**config.mk**
```make
export PLATFORM = asap7
export DESIGN_NAME = sin_seq_ctrl_flat
export DESIGN_NICKNAME = d
export VERILOG_FILES = /design/src/rtl/sin_seq_ctrl_pkg.sv /design/src/rtl/sin_seq_ctrl_if.sv /design/src/rtl/sin_seq_ctrl_rate_div.sv /design/src/rtl/sin_seq_ctrl.sv /design/src/flat_wrapper.sv
export SDC_FILE = /design/constraint.sdc
export NUM_CORES = 1
export LEC_CHECK = 0
export BUFFER_PORTS_ARGS = -buffer_cell BUFx4_ASAP7_75t_R
export CAP_MARGIN = 20
export CORE_MARGIN = 1.2
export CORE_UTILIZATION = 35
export CORNER = BC
export DETAILED_ROUTE_END_ITERATION = 12
export SYNTH_ARGS = -nofsm -noshare
export SYNTH_HDL_FRONTEND = slang
export SYNTH_SLANG_ARGS = --single-unit
export TNS_END_PERCENT = 1
```
**constraint.sdc**
```tcl
# times in ps, capacitances in fF
create_clock -name clkin -period 375 [get_ports clkin]
set_clock_uncertainty 5 [all_clocks]
set_input_delay 56.25 -clock clkin [delete_from_list [all_inputs] [get_ports clkin]]
set_output_delay 56.25 -clock clkin [all_outputs]
set_load 10 [all_outputs]
```
**src/rtl/sin_seq_ctrl_pkg.sv**
```systemverilog
//------------------------------------------------------------------------------
// Module   : sin_ctrl_pkg
// Brief    : Shared types, default widths and the saturation helper for the
//            sine LUT sequencer.
// Revision : 1.0 - initial release
//------------------------------------------------------------------------------
`default_nettype none

package sin_ctrl_pkg;

    typedef enum logic [1:0] {
        IDLE  = 2'd0,
        RUN   = 2'd1,
        DRAIN = 2'd2
    } state_t;

    localparam int DEF_ACC_W  = 16;
    localparam int DEF_ADDR_W = 4;
    localparam int DEF_DATA_W = 12;
    localparam int DEF_CNT_W  = 16;
    localparam int GAIN_FRAC  = 7;

    // Clamp a signed value into the range of a w-bit two's complement number.
    function automatic logic signed [31:0] saturate(input logic signed [31:0] v, input int w);
        logic signed [31:0] w_hi;
        logic signed [31:0] w_lo;
        w_hi = (32'sd1 <<< (w - 1)) - 32'sd1;
        w_lo = -(32'sd1 <<< (w - 1));
        if (v > w_hi)
            return w_hi;
        else if (v < w_lo)
            return w_lo;
        else
            return v;
    endfunction

endpackage

`default_nettype wire

```
**src/rtl/sin_seq_ctrl_if.sv**
```systemverilog
//------------------------------------------------------------------------------
// Module   : sin_seq_ctrl_if
// Brief    : Valid/ready sample stream from the sequencer toward the DAC path.
// Revision : 1.0 - initial release
//------------------------------------------------------------------------------
`default_nettype none

interface sin_seq_ctrl_if #(
    parameter int DATA_W = 12
);
    logic [DATA_W-1:0] smp_data;
    logic              smp_valid;
    logic              smp_ready;

    modport master (output smp_data, output smp_valid, input smp_ready);
    modport slave  (input smp_data, input smp_valid, output smp_ready);
endinterface

`default_nettype wire

```
**src/rtl/sin_seq_ctrl_rate_div.sv**
```systemverilog
//------------------------------------------------------------------------------
// Module   : sin_rate_div
// Brief    : Sample tick generator, one tick every div+1 enabled cycles
//            (div of 0 behaves as 1). Loading presets so the first cycle ticks.
// Revision : 1.0 - initial release
//------------------------------------------------------------------------------
`default_nettype none

module sin_rate_div #(
    parameter int CNT_W = 16
) (
    input  logic             clk,
    input  logic             rst,
    input  logic             load,
    input  logic             en,
    input  logic [CNT_W-1:0] div_in,
    output logic             tick
);

    logic [CNT_W-1:0] r_div;
    logic [CNT_W-1:0] r_cnt;
    logic [CNT_W-1:0] w_div_eff;

    assign w_div_eff = (div_in == '0) ? CNT_W'(1) : div_in;
    assign tick      = en && (r_cnt == r_div);

    always_ff @(posedge clk) begin
        if (rst) begin
            r_div <= CNT_W'(1);
            r_cnt <= '0;
        end else if (load) begin
            r_div <= w_div_eff;
            r_cnt <= w_div_eff;
        end else if (en) begin
            r_cnt <= tick ? '0 : r_cnt + CNT_W'(1);
        end
    end

endmodule

`default_nettype wire

```
**src/rtl/sin_seq_ctrl.sv**
```systemverilog
//------------------------------------------------------------------------------
// Module   : sin_seq_ctrl
// Brief    : Sine LUT sequencer: phase accumulator, rate divider, burst/continuous
//            control and a valid/ready sample output. Optional macro
//            SIN_CTRL_GAIN_EN adds a Q1.7 gain input with saturation.
// Revision : 1.0 - initial release
//------------------------------------------------------------------------------
`default_nettype none

module sin_seq_ctrl
    import sin_ctrl_pkg::*;
#(
    parameter int ACC_W  = DEF_ACC_W,
    parameter int ADDR_W = DEF_ADDR_W,
    parameter int DATA_W = DEF_DATA_W,
    parameter int CNT_W  = DEF_CNT_W
) (
    input  logic              clkin,
    input  logic              rst,
    input  logic              start,
    input  logic              stop,
    input  logic [ACC_W-1:0]  freq_word,
    input  logic [CNT_W-1:0]  rate_div,
    input  logic [CNT_W-1:0]  burst_len,
`ifdef SIN_CTRL_GAIN_EN
    input  logic [7:0]        gain,
`endif
    output logic [ADDR_W-1:0] lut_addr,
    input  logic [DATA_W-1:0] lut_data,
    sin_seq_ctrl_if.master    smp,
    output logic              period_sync,
    output logic              busy,
    output logic              done,
    output logic              overrun
);

    state_t             r_state;
    state_t             w_state_nxt;
    logic               w_load;
    logic               w_done;
    logic               w_tick;
    logic               w_carry;
    logic               w_last_wrap;
    logic [ACC_W:0]     w_sum;
    logic [DATA_W-1:0]  w_cap_val;

    logic [ACC_W-1:0]   r_fw;
    logic [CNT_W-1:0]   r_bl;
    logic [ACC_W-1:0]   r_acc;
    logic [CNT_W-1:0]   r_periods;
    logic [ADDR_W-1:0]  r_lut_addr;
    logic               r_rd_pend;
    logic               r_cap_pend;
    logic [DATA_W-1:0]  r_smp_data;
    logic               r_smp_valid;
    logic               r_psync;
    logic               r_overrun;

    sin_rate_div #(.CNT_W(CNT_W)) u_rate_div (
        .clk    (clkin),
        .rst    (rst),
        .load   (w_load),
        .en     (r_state == RUN),
        .div_in (rate_div),
        .tick   (w_tick)
    );

    assign w_sum       = {1'b0, r_acc} + {1'b0, r_fw};
    assign w_carry     = w_sum[ACC_W];
    assign w_last_wrap = w_tick && w_carry && (r_bl != '0) && ((r_periods + CNT_W'(1)) == r_bl);

`ifdef SIN_CTRL_GAIN_EN
    logic signed [31:0] w_lut_ext;
    logic signed [31:0] w_gain_ext;
    logic signed [31:0] w_prod;
    logic signed [31:0] w_scaled;

    assign w_lut_ext  = {{(32-DATA_W){lut_data[DATA_W-1]}}, lut_data};
    assign w_gain_ext = {24'd0, gain};
    assign w_prod     = w_lut_ext * w_gain_ext;
    assign w_scaled   = w_prod >>> GAIN_FRAC;
    assign w_cap_val  = DATA_W'(saturate(w_scaled, DATA_W));
`else
    assign w_cap_val  = lut_data;
`endif

    always_ff @(posedge clkin) begin
        if (rst)
            r_state <= IDLE;
        else
            r_state <= w_state_nxt;
    end

    always_comb begin
        w_state_nxt = r_state;
        w_load      = 1'b0;
        w_done      = 1'b0;
        case (r_state)
            IDLE: begin
                if (start) begin
                    w_state_nxt = RUN;
                    w_load      = 1'b1;
                end
            end
            RUN: begin
                if (stop || w_last_wrap)
                    w_state_nxt = DRAIN;
            end
            DRAIN: begin
                // Both read stages must be empty so the last LUT sample lands.
                if (!r_rd_pend && !r_cap_pend && (!r_smp_valid || smp.smp_ready)) begin
                    w_state_nxt = IDLE;
                    w_done      = 1'b1;
                end
            end
            default: w_state_nxt = IDLE;
        endcase
    end

    always_ff @(posedge clkin) begin
        if (rst) begin
            r_fw        <= '0;
            r_bl        <= '0;
            r_acc       <= '0;
            r_periods   <= '0;
            r_lut_addr  <= '0;
            r_rd_pend   <= 1'b0;
            r_cap_pend  <= 1'b0;
            r_smp_data  <= '0;
            r_smp_valid <= 1'b0;
            r_psync     <= 1'b0;
            r_overrun   <= 1'b0;
        end else begin
            r_psync    <= 1'b0;
            r_rd_pend  <= w_tick;
            r_cap_pend <= r_rd_pend;
            if (w_load) begin
                r_fw      <= freq_word;
                r_bl      <= burst_len;
                r_acc     <= '0;
                r_periods <= '0;
                r_overrun <= 1'b0;
            end else if (w_tick) begin
                r_lut_addr <= r_acc[ACC_W-1 -: ADDR_W];
                r_acc      <= w_sum[ACC_W-1:0];
                if (w_carry) begin
                    r_psync   <= 1'b1;
                    r_periods <= r_periods + CNT_W'(1);
                end
            end
            // LUT data is valid two edges after the tick that set the address.
            if (r_cap_pend) begin
                if (!r_smp_valid || smp.smp_ready) begin
                    r_smp_data  <= w_cap_val;
                    r_smp_valid <= 1'b1;
                end else begin
                    r_overrun <= 1'b1;
                end
            end else if (smp.smp_ready) begin
                r_smp_valid <= 1'b0;
            end
        end
    end

    assign lut_addr      = r_lut_addr;
    assign smp.smp_data  = r_smp_data;
    assign smp.smp_valid = r_smp_valid;
    assign period_sync   = r_psync;
    assign busy          = (r_state != IDLE);
    assign done          = w_done && !rst;
    assign overrun       = r_overrun;

endmodule

`default_nettype wire

```
**src/flat_wrapper.sv**
```systemverilog
// flat-port wrapper written by rule: the top's interface ports become plain ports
module sin_seq_ctrl_flat import sin_ctrl_pkg::*;
#(
    parameter int ACC_W  = DEF_ACC_W,
    parameter int ADDR_W = DEF_ADDR_W,
    parameter int DATA_W = DEF_DATA_W,
    parameter int CNT_W  = DEF_CNT_W
)
  (clkin, rst, start, stop, freq_word, rate_div, burst_len, lut_addr, lut_data, period_sync, busy, done, overrun, smp_smp_data, smp_smp_valid, smp_smp_ready);
  sin_seq_ctrl_if #(.DATA_W(DATA_W)) smp_i ();
  input  logic clkin;
  input  logic rst;
  input  logic start;
  input  logic stop;
  input  logic [ACC_W-1:0] freq_word;
  input  logic [CNT_W-1:0] rate_div;
  input  logic [CNT_W-1:0] burst_len;
  output logic [ADDR_W-1:0] lut_addr;
  input  logic [DATA_W-1:0] lut_data;
  output logic period_sync;
  output logic busy;
  output logic done;
  output logic overrun;
  output wire logic [$bits(smp_i.smp_data)-1:0] smp_smp_data;
  output wire logic [$bits(smp_i.smp_valid)-1:0] smp_smp_valid;
  input wire logic [$bits(smp_i.smp_ready)-1:0] smp_smp_ready;
  assign smp_smp_data = smp_i.smp_data;
  assign smp_smp_valid = smp_i.smp_valid;
  assign smp_i.smp_ready = smp_smp_ready;
  sin_seq_ctrl #(.ACC_W(ACC_W), .ADDR_W(ADDR_W), .DATA_W(DATA_W), .CNT_W(CNT_W)) u_core (.clkin(clkin), .rst(rst), .start(start), .stop(stop), .freq_word(freq_word), .rate_div(rate_div), .burst_len(burst_len), .lut_addr(lut_addr), .lut_data(lut_data), .smp(smp_i), .period_sync(period_sync), .busy(busy), .done(done), .overrun(overrun));
endmodule
```
# After elaboration in Yosys (flattened, before gate mapping)
# Index checks and enable logic that the tools add are counted.
# W data, S select, Z words.
[totals]
register_bits = 119
inputBits = 65
output_inout_bits = 21
word_cells = 72
[classes]
add_sub_neg = 3
n_eq_ne = 8
muxes = 19
n_bitwise = 2
reduce_logical = 26
[ops]
columns = ["operator", "n"]
rows = [
  ["$mux W16", 4],
  ["$add A16 B1 Y16 const B", 2],
  ["$eq A16 B16 Y1", 2],
  ["$add A16 B16 Y17", 1],
  ["$logic_not A16 Y1", 1],
  ["$reduce_bool A16 Y1", 1],
  ["$mux W1", 11],
  ["$reduce_and A2 Y1", 4],
  ["$logic_and A1 B1 Y1", 7],
  ["$mux W2", 3],
  ["$pmux W2 S3", 1],
  ["$reduce_bool A2 Y1", 3],
  ["$logic_not A1 Y1", 4],
  ["$ne A2 B1 Y1 const B", 2],
  ["$ne A2 B2 Y1 const B", 2],
  ["$reduce_and A3 Y1", 1],
  ["$reduce_or A3 Y1", 1],
  ["$eq A2 B1 Y1 const B", 1],
  ["$eq A2 B2 Y1 const B", 1],
  ["$logic_not A2 Y1", 1],
  ["$logic_or A1 B1 Y1", 2],
  ["$not A1 Y1", 2],
  ["$reduce_or A2 Y1", 1],
]

# Depth between registers and ports, before layout
# Gate-level depths: netlist (run 1).
[logic_depth]
depth_word = 8
ltp_mapped = 11
ltp_nobuf = 10

# Hierarchy
# A second synthesis (run 1) with hierarchy kept.
[unflattened]
hier_cells = 754
hier_area_um2 = 99.392
[by_module_without_submodules]
columns = ["module", "instances", "cells_per_inst", "area_per_inst_um2", "seq_area_each_um2"]
rows = [
  ["sin_seq_ctrl", 1, 545, 72.448, 25.369],
  ["sin_rate_div", 1, 209, 26.944, 9.331],
]

# Worst setup path after synthesis (run 1)
# Ideal clock, no wire load.
[synth_timing]
path_kind = "register to register"
from = "register u_core.r_fw[0]"
to = "register u_core.r_periods[11]"
arrival_ps = 262.7
t_required_ps = 354.9
setup_slack_ps = 92.2
path_stages_with_launch = 12
path_buffers = 1
synth_period_minus_slack_ps = 282.8
path_cell_list = "DFFHQNx1 NOR2x1 FAx1 MAJx2 MAJx2 OAI21x1 AO31x2 AO221x1 AND2x2 BUFx3 AND3x1 OA21x2"
[synth_via]
elab_chain_len = 2
[synth_lines]
columns = ["item", "line", "source"]
rows = [
  ["start, declared", "sin_seq_ctrl.sv:47", "logic [ACC_W-1:0] r_fw;"],
  ["start signal, assigned", "sin_seq_ctrl.sv:138", "r_fw <= freq_word;"],
  ["$add A16 B16 Y17", "sin_seq_ctrl.sv:68", "assign w_sum = {1'b0, r_acc} + {1'b0, r_fw};"],
  ["$reduce_and A2 Y1 (no line)", "--", ""],
  ["end signal, assigned", "sin_seq_ctrl.sv:148", "r_periods <= r_periods + CNT_W'(1);"],
  ["end, declared", "sin_seq_ctrl.sv:50", "logic [CNT_W-1:0] r_periods;"],
]
# Every way passes these cells.
# A chain may end at the register's enable or synchronous reset.

# Worst setup path in the final report (run 1)
[layout_timing]
from = "register u_core.r_periods[0]"
to = "register u_core.r_state[1]"
[layout_via]
elab_chain_len = 6
[layout_lines]
columns = ["item", "line", "source"]
rows = [
  ["$add A16 B1 Y16", "sin_seq_ctrl.sv:70", "assign w_last_wrap = w_tick && w_carry && (r_bl != '0) && ((r_periods + CNT_W'(1)) == r_bl);"],
  ["$eq A16 B16 Y1", "sin_seq_ctrl.sv:70", ""],
  ["$logic_and A1 B1 Y1", "sin_seq_ctrl.sv:70", ""],
  ["$logic_or A1 B1 Y1", "sin_seq_ctrl.sv:106", "if (stop || w_last_wrap)"],
  ["$ne A2 B1 Y1 (no line)", "--", ""],
  ["$reduce_and A3 Y1 (no line)", "--", ""],
  ["end signal, assigned", "sin_seq_ctrl.sv:91", "r_state <= w_state_nxt;"],
  ["end, declared", "sin_seq_ctrl.sv:37", "state_t r_state;"],
]
# Every way passes these cells.

==> flow_summary.toml, run 1 <==
[floorplan]
io_pins = 86
die_area_um2 = 373
die_y_um = 19.3
die_x_um = 19.3
rows = 62
initial_core_util_pct = 35.5
core_um2 = 282

[pwr]
power_w = 0.00139
p_leak_nw = 77.1
ir_drop_mv = 4.79
p_per_area_mw_per_mm2 = 12000

[clock_tree]
insertion_delay_ps = 67
cts_tree = "built"
cts_buffers = 17
hold_buffers = 0
htreeDepth = 4
path_clk_slew_ps = 11
clockRootBuffer = "BUFx4"
cts_setup_buffers = 0
clock-sinks = 119
cts_resized = 0
cts_buffer_depth = 2

[yosys]
yosys_warnings = 1
ys_top_cells_by_count = "119 x DFFHQNx1, 91 x NAND2x1, 77 x OA211x2, 57 x INVx1, 38 x OR3x1"
ys_seq_area_share_pct = 34.7
synth_top_area_share_pct = 34.7
ys_top_cells_by_area = "DFFHQNx1 35%, OA211x2 9.0%, NAND2x1 8.0%"
syn_area_um2 = 100
syn_avg_cell_area_um2 = 0.133
synth_top_cell_by_area = "DFFHQNx1"
async_flop_share_pct = 0
yosys_most_used_dff = "DFFHQNx1"
ys_types = 43
syn_inst = 753
synth_nets = 819
ys_ff_latch = 119
synth_most_common_cell = "DFFHQNx1"

[setup_path]
rrSetupSlack_ps = 70
worstReg2RegStart = "u_core.r_periods[0]"
crit_path_end_kind = "flip-flop"
worst-path-max-fanout = 11
reg2reg_depth = 8
crit_chain = "OR4x1, OR4x2, OR3x1, XOR2x2, OA211x2, AND5x2, AOI211x1, OAI21x1"
crit_start = "u_core.r_periods[0]"
cp_slowest_cell = "OR4x1"
cp_data_arrival_time_ps = 349
required_ps = 419
timing.rr.end = "u_core.r_state[1]"
start_kind = "flip-flop"
max_stage_delay_ps = 55
crit_buf_inv = 0
crit_type = "flip-flop to flip-flop"
crit_family = "simple AND/OR/NAND/NOR gates"

[finish]
final_cells = 956
drive_above_1_share_pct = 43.6
final_util_pct = 40.9
syn_to_final_growth_pct = 15.1
n_antenna_cell = 0
nNetsFinal = 885
n_fill_cell = 1401

[sta]
setup_viol = 0
fin_crit_ps = 305
drv_slew = 0
post-route-period-util_pct = 81.4
tns_ps = 0
setup_slack_ps = 69.9
tightest_slew_ps = 147
hold_viol_final = 0
slew_headroom_pct = 54.0
rsz0062_at_grt = "false"
max_freq_mhz = 3280

[placed_design]
dp.cells = 924
port_buffers = 85
pre_cts_slack_ps = 71.2
gp_congestion = 0.563
dp_hpwl_um = 1480

[detailed_routing]
vias_per_cell = 7.30
detail_route.wl_per_cell_um = 2.15
drt_iter0_drc = 132
wl_m2_um = 913
wl_m3_um = 954
route.m4.wl_um = 130
remaining_drc_errors = 0
highest-signal-layer = "M5"
routed_wl_um = 2060
antenna_left = 0
first_pass_iters = 3
num_vias = 6980

[hold_path]
holdPathStages = 2
min_from = "rate_div[7]"
worstHoldEndpoint = "u_core.u_rate_div.r_cnt[7]"
holdCritPathClass = "primary input to flip-flop"

[job]
maxCapViolCount = 0

[global_route]
track_usage_pct = 6.74
grt_first_pass_wirelength_um = 3180
grt-ovfl-total = 0
grt_pass1_vias = 6386
grt_max_degree = 67

[status]
status = "complete, no violations"
-- area by class of cell --
type                       instances  area (um2)  share of cell area, %
inverter                          57        2.49                   2.16
clock inverter                     3       0.219                  0.190
tap                              124        3.62                   3.14
clock buffer                      29        5.51                   4.78
timing repair buffer              91        9.32                   8.08
sequential                       119        34.7                   30.1
multi-input combinational        533        59.4                   51.5
-- metrics by stage --
step                area [um2]  hold slack (ps)
floorplan                  100             30.6
global placement           110             31.6
detailed placement         110             31.9
CTS                        115             3.08
global route               115             2.80
finish                     115             4.58
-- registers in the layout (all words and copies together), names as in the netlist, 2 cells and up --
signal and count:
u_core.r_fw 16, u_core.r_acc 16, u_core.r_state 2, u_core.smp.smp_data 12
u_core.lut_addr 4, u_core.u_rate_div.r_div 16, u_core.r_periods 16, u_core.u_rate_div.r_cnt 16
u_core.r_bl 16
-- layer usage --
metal,vias up,global-route usage [%]
M7,-,0
M6,0,0
M2,3842,16.0
M1,2784,-
M5,0,1.81
M4,57,2.29
M3,297,12.8
-- worst max path at each step --
stage	endpoint	slack [ps]	cells past startpoint
after floorplan	u_core.r_periods[11]	92	11
after global placement	u_core.r_state[1]	73	8
after detailed placement	u_core.r_state[1]	71	8
after CTS	u_core.r_state[1]	72	8
after global routing	u_core.r_state[1]	62	8
final	u_core.r_state[1]	70	8
-- logic make-up (layout without fill, tap and decap cells) --
group,count (synthesis),in the layout,synth area share (%)
simple gates,273,273,25.6
compound gates,184,184,21.8
xor+xnor,64,64,10.3
fa+ha+maj,12,12,1.65
buf+inv,101,180,6.03
flops,119,119,34.7
-- placed cells by master, fill, tap and decap left out, drive strengths merged, types with 4 or more instances in the layout --
cell type and count:
AO21 14, AND3 26, NAND2 92, OA21 27, AO32 10, AND4 10
OR5 5, OR4 13, DFFHQN 119, OA22 5, INV 60, MAJ 11
NOR2 28, XOR2 25, OA211 77, OR3 39, OR2 21, BUF 120
AND5 10, AOI21 19, OA222 4, AND2 23, XNOR2 39, OAI21 15
-- report_power, final --
part / leakage [nW] / switching (W) / internal, W / total [W]
Clock: 5.29 / 0.000210 / 0.000406 / 0.000616
Combinational: 52.5 / 0.0000957 / 0.000123 / 0.000219
Sequential: 19.4 / 0.0000368 / 0.000514 / 0.000551
Total: 77.1 / 0.000342 / 0.00104 / 0.00139
Power figures use the tool's default switching activity.
==> run 2, diff against run 1 <==
==> constraint.sdc (replaced) <==
# times in ps, capacitances in fF
create_clock -name clkin -period 310 [get_ports clkin]
set_clock_uncertainty 5 [all_clocks]
set_input_delay 46.5 -clock clkin [delete_from_list [all_inputs] [get_ports clkin]]
set_output_delay 46.5 -clock clkin [all_outputs]
set_load 10 [all_outputs]
==> run 2 against run 1 <==
Net effect:
- final area is 2.3% higher
- largest cell class unchanged
- worst setup slack got worse by 53 ps
- final cell count increased by 2.7%
==> flow_summary.toml, run 2 (synthesized netlist as in run 1, its figures left out) <==
[sta]
hold_viol_final = 0
max_freq_mhz = 3410
setup_slack_ps = 16.9
rsz0062_at_grt = "false"
fin_crit_ps = 293
slew_headroom_pct = 54.5
post-route-period-util_pct = 94.6
tightest_slew_ps = 146
drv_slew = 0
setup_viol = 0
tns_ps = 0
worst_hold_slack_ps = 4.73

[floorplan]
core_um2 = 282
io_pins = 86
initial_core_util_pct = 35.5
rows = 62
die_y_um = 19.3
die_area_um2 = 373
die_x_um = 19.3

[clock_tree]
path_clk_slew_ps = 12
insertion_delay_ps = 62
clockRootBuffer = "BUFx4"
cts_buffer_depth = 2
cts_tree = "built"
cts_setup_buffers = 0
clock-sinks = 119
htreeDepth = 4
cts_buffers = 17

[finish]
drive_above_1_share_pct = 45.3
mostFrequentLayoutCell = "DFFHQNx1"
syn_to_final_growth_pct = 17.7
n_fill_cell = 1369
mostFrequentLayoutCells = "119 x DFFHQNx1, 91 x NAND2x1, 86 x BUFx4"
n_antenna_cell = 0
nNetsFinal = 912
final_cells = 982

[detailed_routing]
routed_wl_um = 2100
drt_iter0_drc = 138
first_pass_iters = 4
vias_per_cell = 7.12
num_vias = 6989
antenna_left = 0
detail_route.wl_per_cell_um = 2.14
remaining_drc_errors = 0

[setup_path]
start_kind = "flip-flop"
crit_type = "flip-flop to flip-flop"
worst-path-max-fanout = 13
crit_path_end_kind = "flip-flop"
cp_data_arrival_time_ps = 340
required_ps = 357

[global_route]
grt-ovfl-total = 0
track_usage_pct = 6.97
grt_max_degree = 67
grt_first_pass_wirelength_um = 3280
grt_pass1_vias = 6544

[hold_path]
holdCritPathClass = "primary input to flip-flop"

[placed_design]
dp_hpwl_um = 1530
port_buffers = 85
pre_cts_slack_ps = 13.4
gp_congestion = 0.561
dp.cells = 942

[pwr]
p_per_area_mw_per_mm2 = 14700
power_w = 0.00173
ir_drop_mv = 4.19
p_leak_nw = 80.3

[job]
maxCapViolCount = 0

[status]
status = "complete, no violations"
[run 2: cell types whose count changed in the layout (fill, tap and decap cells not counted), sizes merged]
cell | before | now
BUF | 120 | 147
INV | 60 | 59
[run 2: what timing repair did]
| item | 4_1_cts | 5_1_grt |
|---|---|---|
| hold endpoints to repair | 10 | 0 |
| gates resized for setup | 0 | 0 |
| endpoints found under the setup margin | 0 | 0 |
| hold buffers | 9 | 0 |
[run 2: final cells by class]
cell class / count / area (um2) / area share, %
Timing Repair Buffer: 118 / 11.6 / 9.85
Clock inverter: 2 / 0.146 / 0.124
Multi-Input combinational cell: 533 / 59.4 / 50.4
Sequential cell: 119 / 34.7 / 29.4
Inverter: 57 / 2.49 / 2.12
Tap cell: 124 / 3.62 / 3.07
Clock buffer: 29 / 5.93 / 5.03
[run 2: critical path: stages, from the launching register on]
cell and delay (ps):
DFFHQNx1 40, INVx1 17, FAx1 24, MAJx2 25
MAJx2 23, OAI21x1 12, AO31x2 21, AO221x1 34
AND2x2 35, AND5x1 34, AO21x1 12
[run 2: metal layers]
metal,vias up,share of wire [%],global-route usage [%],wire length (um)
M7,-,0,0,0
M6,0,0,0,0
M5,0,3.5,2.27,74
M4,65,6.4,2.26,135
M3,277,46,13.3,973
M2,3810,44,16.2,918
M1,2837,-,-,-
[run 2: path summary, 6_finish.rpt]
path,from,cells past startpoint,slack [ps],end
worst max-delay path,u_core.r_fw[1],10,17,u_core.r_periods[5]
worst min-delay path,burst_len[8],2,5,u_core.r_bl[8]
worst max register to register,u_core.r_fw[1],10,17,u_core.r_periods[5]
worst min register to register,u_core.r_rd_pend,1,31,u_core.r_cap_pend
[run 2: where the power goes]
part / internal (W) / total (W) / switching (W)
clock: 0.000538 / 0.000790 / 0.000252
sequential: 0.000622 / 0.000664 / 0.0000414
combinational: 0.000154 / 0.000276 / 0.000121
[run 2: per-stage QoR]
stage          util [%]  instance area (um2)
2_1_floorplan         -                  100
3_3_place_gp       39.4                  111
3_5_place_dp       39.4                  111
4_1_cts            41.8                  118
5_1_grt            41.8                  118
6_report           41.8                  118
==> run 3, diff against run 2 <==
--- a/config.mk
+++ b/config.mk
@@ -7,9 +7,10 @@
 export LEC_CHECK = 0
 export BUFFER_PORTS_ARGS = -buffer_cell BUFx4_ASAP7_75t_R
 export CAP_MARGIN = 20
-export CORE_MARGIN = 1.2
+export CORE_MARGIN = 1
 export CORE_UTILIZATION = 35
 export CORNER = BC
+export CTS_BUF_LIST = BUFx8_ASAP7_75t_R
 export DETAILED_ROUTE_END_ITERATION = 12
 export SYNTH_ARGS = -nofsm -noshare
 export SYNTH_HDL_FRONTEND = slang
==> run 3 against run 2 <==
Net effect:
- combinational power hardly changed
- clock power is 29% lower
- worst hold slack better by 7.2 ps
- critical path depth stayed put
- critical endpoint unchanged
==> flow_summary.toml, run 3 (synthesized netlist as in run 1, its figures left out) <==
[global_route]
grt-ovfl-total = 0
grt_pass1_vias = 6490
grt_max_degree = 67
grt_first_pass_wirelength_um = 3280
track_usage_pct = 7.14

[setup_path]
cp-endpoint = "u_core.r_periods[5]"
required_ps = 343
timing.rr.end = "u_core.r_periods[5]"
max_stage_delay_ps = 40
rrSetupSlack_ps = 17
worst_path_most_repeated_cell = "MAJx2"
cp_slowest_cell = "DFFHQNx1"
reg2reg_depth = 10
cp_data_arrival_time_ps = 326
crit_type = "flip-flop to flip-flop"
worstReg2RegStart = "u_core.r_fw[1]"
crit_chain = "INVx1, FAx1, MAJx2, MAJx2, OAI21x1, AO31x2, AO221x1, AND2x2, AND5x1, AO21x1"
crit_buf_inv = 1
crit_path_end_kind = "flip-flop"
start_kind = "flip-flop"
crit_start = "u_core.r_fw[1]"
path_depth = 10
crit_family = "compound AO/OA/AOI/OAI gates"
worst-path-max-fanout = 13

[finish]
final_util_pct = 41.0
mostFrequentLayoutCell = "DFFHQNx1"
drive_above_1_share_pct = 44.5
n_antenna_cell = 0
mostFrequentLayoutCells = "119 x DFFHQNx1, 91 x NAND2x1, 85 x BUFx4"
nNetsFinal = 904
syn_to_final_growth_pct = 15.4

[job]
maxCapViolCount = 0

[pwr]
power_w = 0.00150
p_leak_nw = 77.8
p_per_area_mw_per_mm2 = 12900
ir_drop_mv = 3.86

[floorplan]
io_pins = 86
die_area_um2 = 358
rows = 62
core_um2 = 282
die_x_um = 18.9
initial_core_util_pct = 35.5
die_y_um = 18.9

[clock_tree]
cts_buffers = 17
cts_setup_buffers = 0
clockRootBuffer = "BUFx8"
cts_tree = "built"
cts_resized = 0
hold_buffers = 0
path_clk_slew_ps = 13
insertion_delay_ps = 48
htreeDepth = 4
clock-sinks = 119
cts_buffer_depth = 2

[sta]
setup_viol = 0
rsz0062_at_grt = "false"
tightest_slew_ps = 146
hold_viol_final = 0
slew_headroom_pct = 54.5
max_freq_mhz = 3420
fin_crit_ps = 293
drv_slew = 0
worst_hold_slack_ps = 11.9
tns_ps = 0
post-route-period-util_pct = 94.4

[detailed_routing]
antenna_left = 0
remaining_drc_errors = 0
detail_route.wl_per_cell_um = 2.13
vias_per_cell = 7.20
num_vias = 7017
first_pass_iters = 4
routed_wl_um = 2070
drt_iter0_drc = 204

[placed_design]
port_buffers = 85
gp_congestion = 0.543
dp_hpwl_um = 1500

[hold_path]
holdCritPathClass = "primary input to flip-flop"

[status]
status = "complete, no violations"
run 3: layer usage:
metal,global-route usage [%],up-vias,routed length (um)
M3,13.4,280,955
M1,-,2821,-
M2,17.2,3854,921
M7,0,-,0
M4,2.29,62,130
M6,0,0,0
M5,2.11,0,64
run 3: cell type report:
cell class | count | area (um2)
clock inverters | 11 | 0.685
repair buffers | 110 | 11.0
clock buffers | 21 | 3.67
flip-flops and latches | 119 | 34.7
well taps | 124 | 3.62
multi-input cells | 533 | 59.4
fillers | 1371 | 167
inverters | 57 | 2.49
run 3: worst min path at each step:
stage               cells past startpoint                          to              from
floorplan                               1           u_core.r_cap_pend  u_core.r_rd_pend
detailed placement                      1           u_core.r_cap_pend  u_core.r_rd_pend
CTS                                     2  u_core.u_rate_div.r_cnt[9]       rate_div[9]
global route                            2  u_core.u_rate_div.r_cnt[7]       rate_div[7]
global placement                        1           u_core.r_cap_pend  u_core.r_rd_pend
finish                                  2  u_core.u_rate_div.r_cnt[7]       rate_div[7]
run 3: worst reg2reg max path, stage delays in order (launching register included):
cell	delay, ps
DFFHQNx1	40
INVx1	17
FAx1	24
MAJx2	25
MAJx2	23
OAI21x1	12
AO31x2	21
AO221x1	34
AND2x2	35
AND5x1	35
AO21x1	13
run 3: stage by stage:
| step | setup slack, ps | instance area, um2 | instances |
|---|---|---|---|
| after floorplan | 27.2 | 100 | 753 |
| after global placement | 17.3 | 111 | 943 |
| after detailed placement | 15.0 | 111 | 943 |
| after CTS | 17.3 | 116 | 975 |
| after global routing | 7.08 | 116 | 975 |
| final | 17.3 | 116 | 975 |
run 3: power by group:
part	leakage [nW]	total, W	internal (W)	switching [W]
Sequential	19.4	0.000663	0.000622	0.0000411
Clock	3.60	0.000559	0.000317	0.000242
Combinational	54.8	0.000274	0.000153	0.000121
Total	77.8	0.00150	0.00109	0.000404
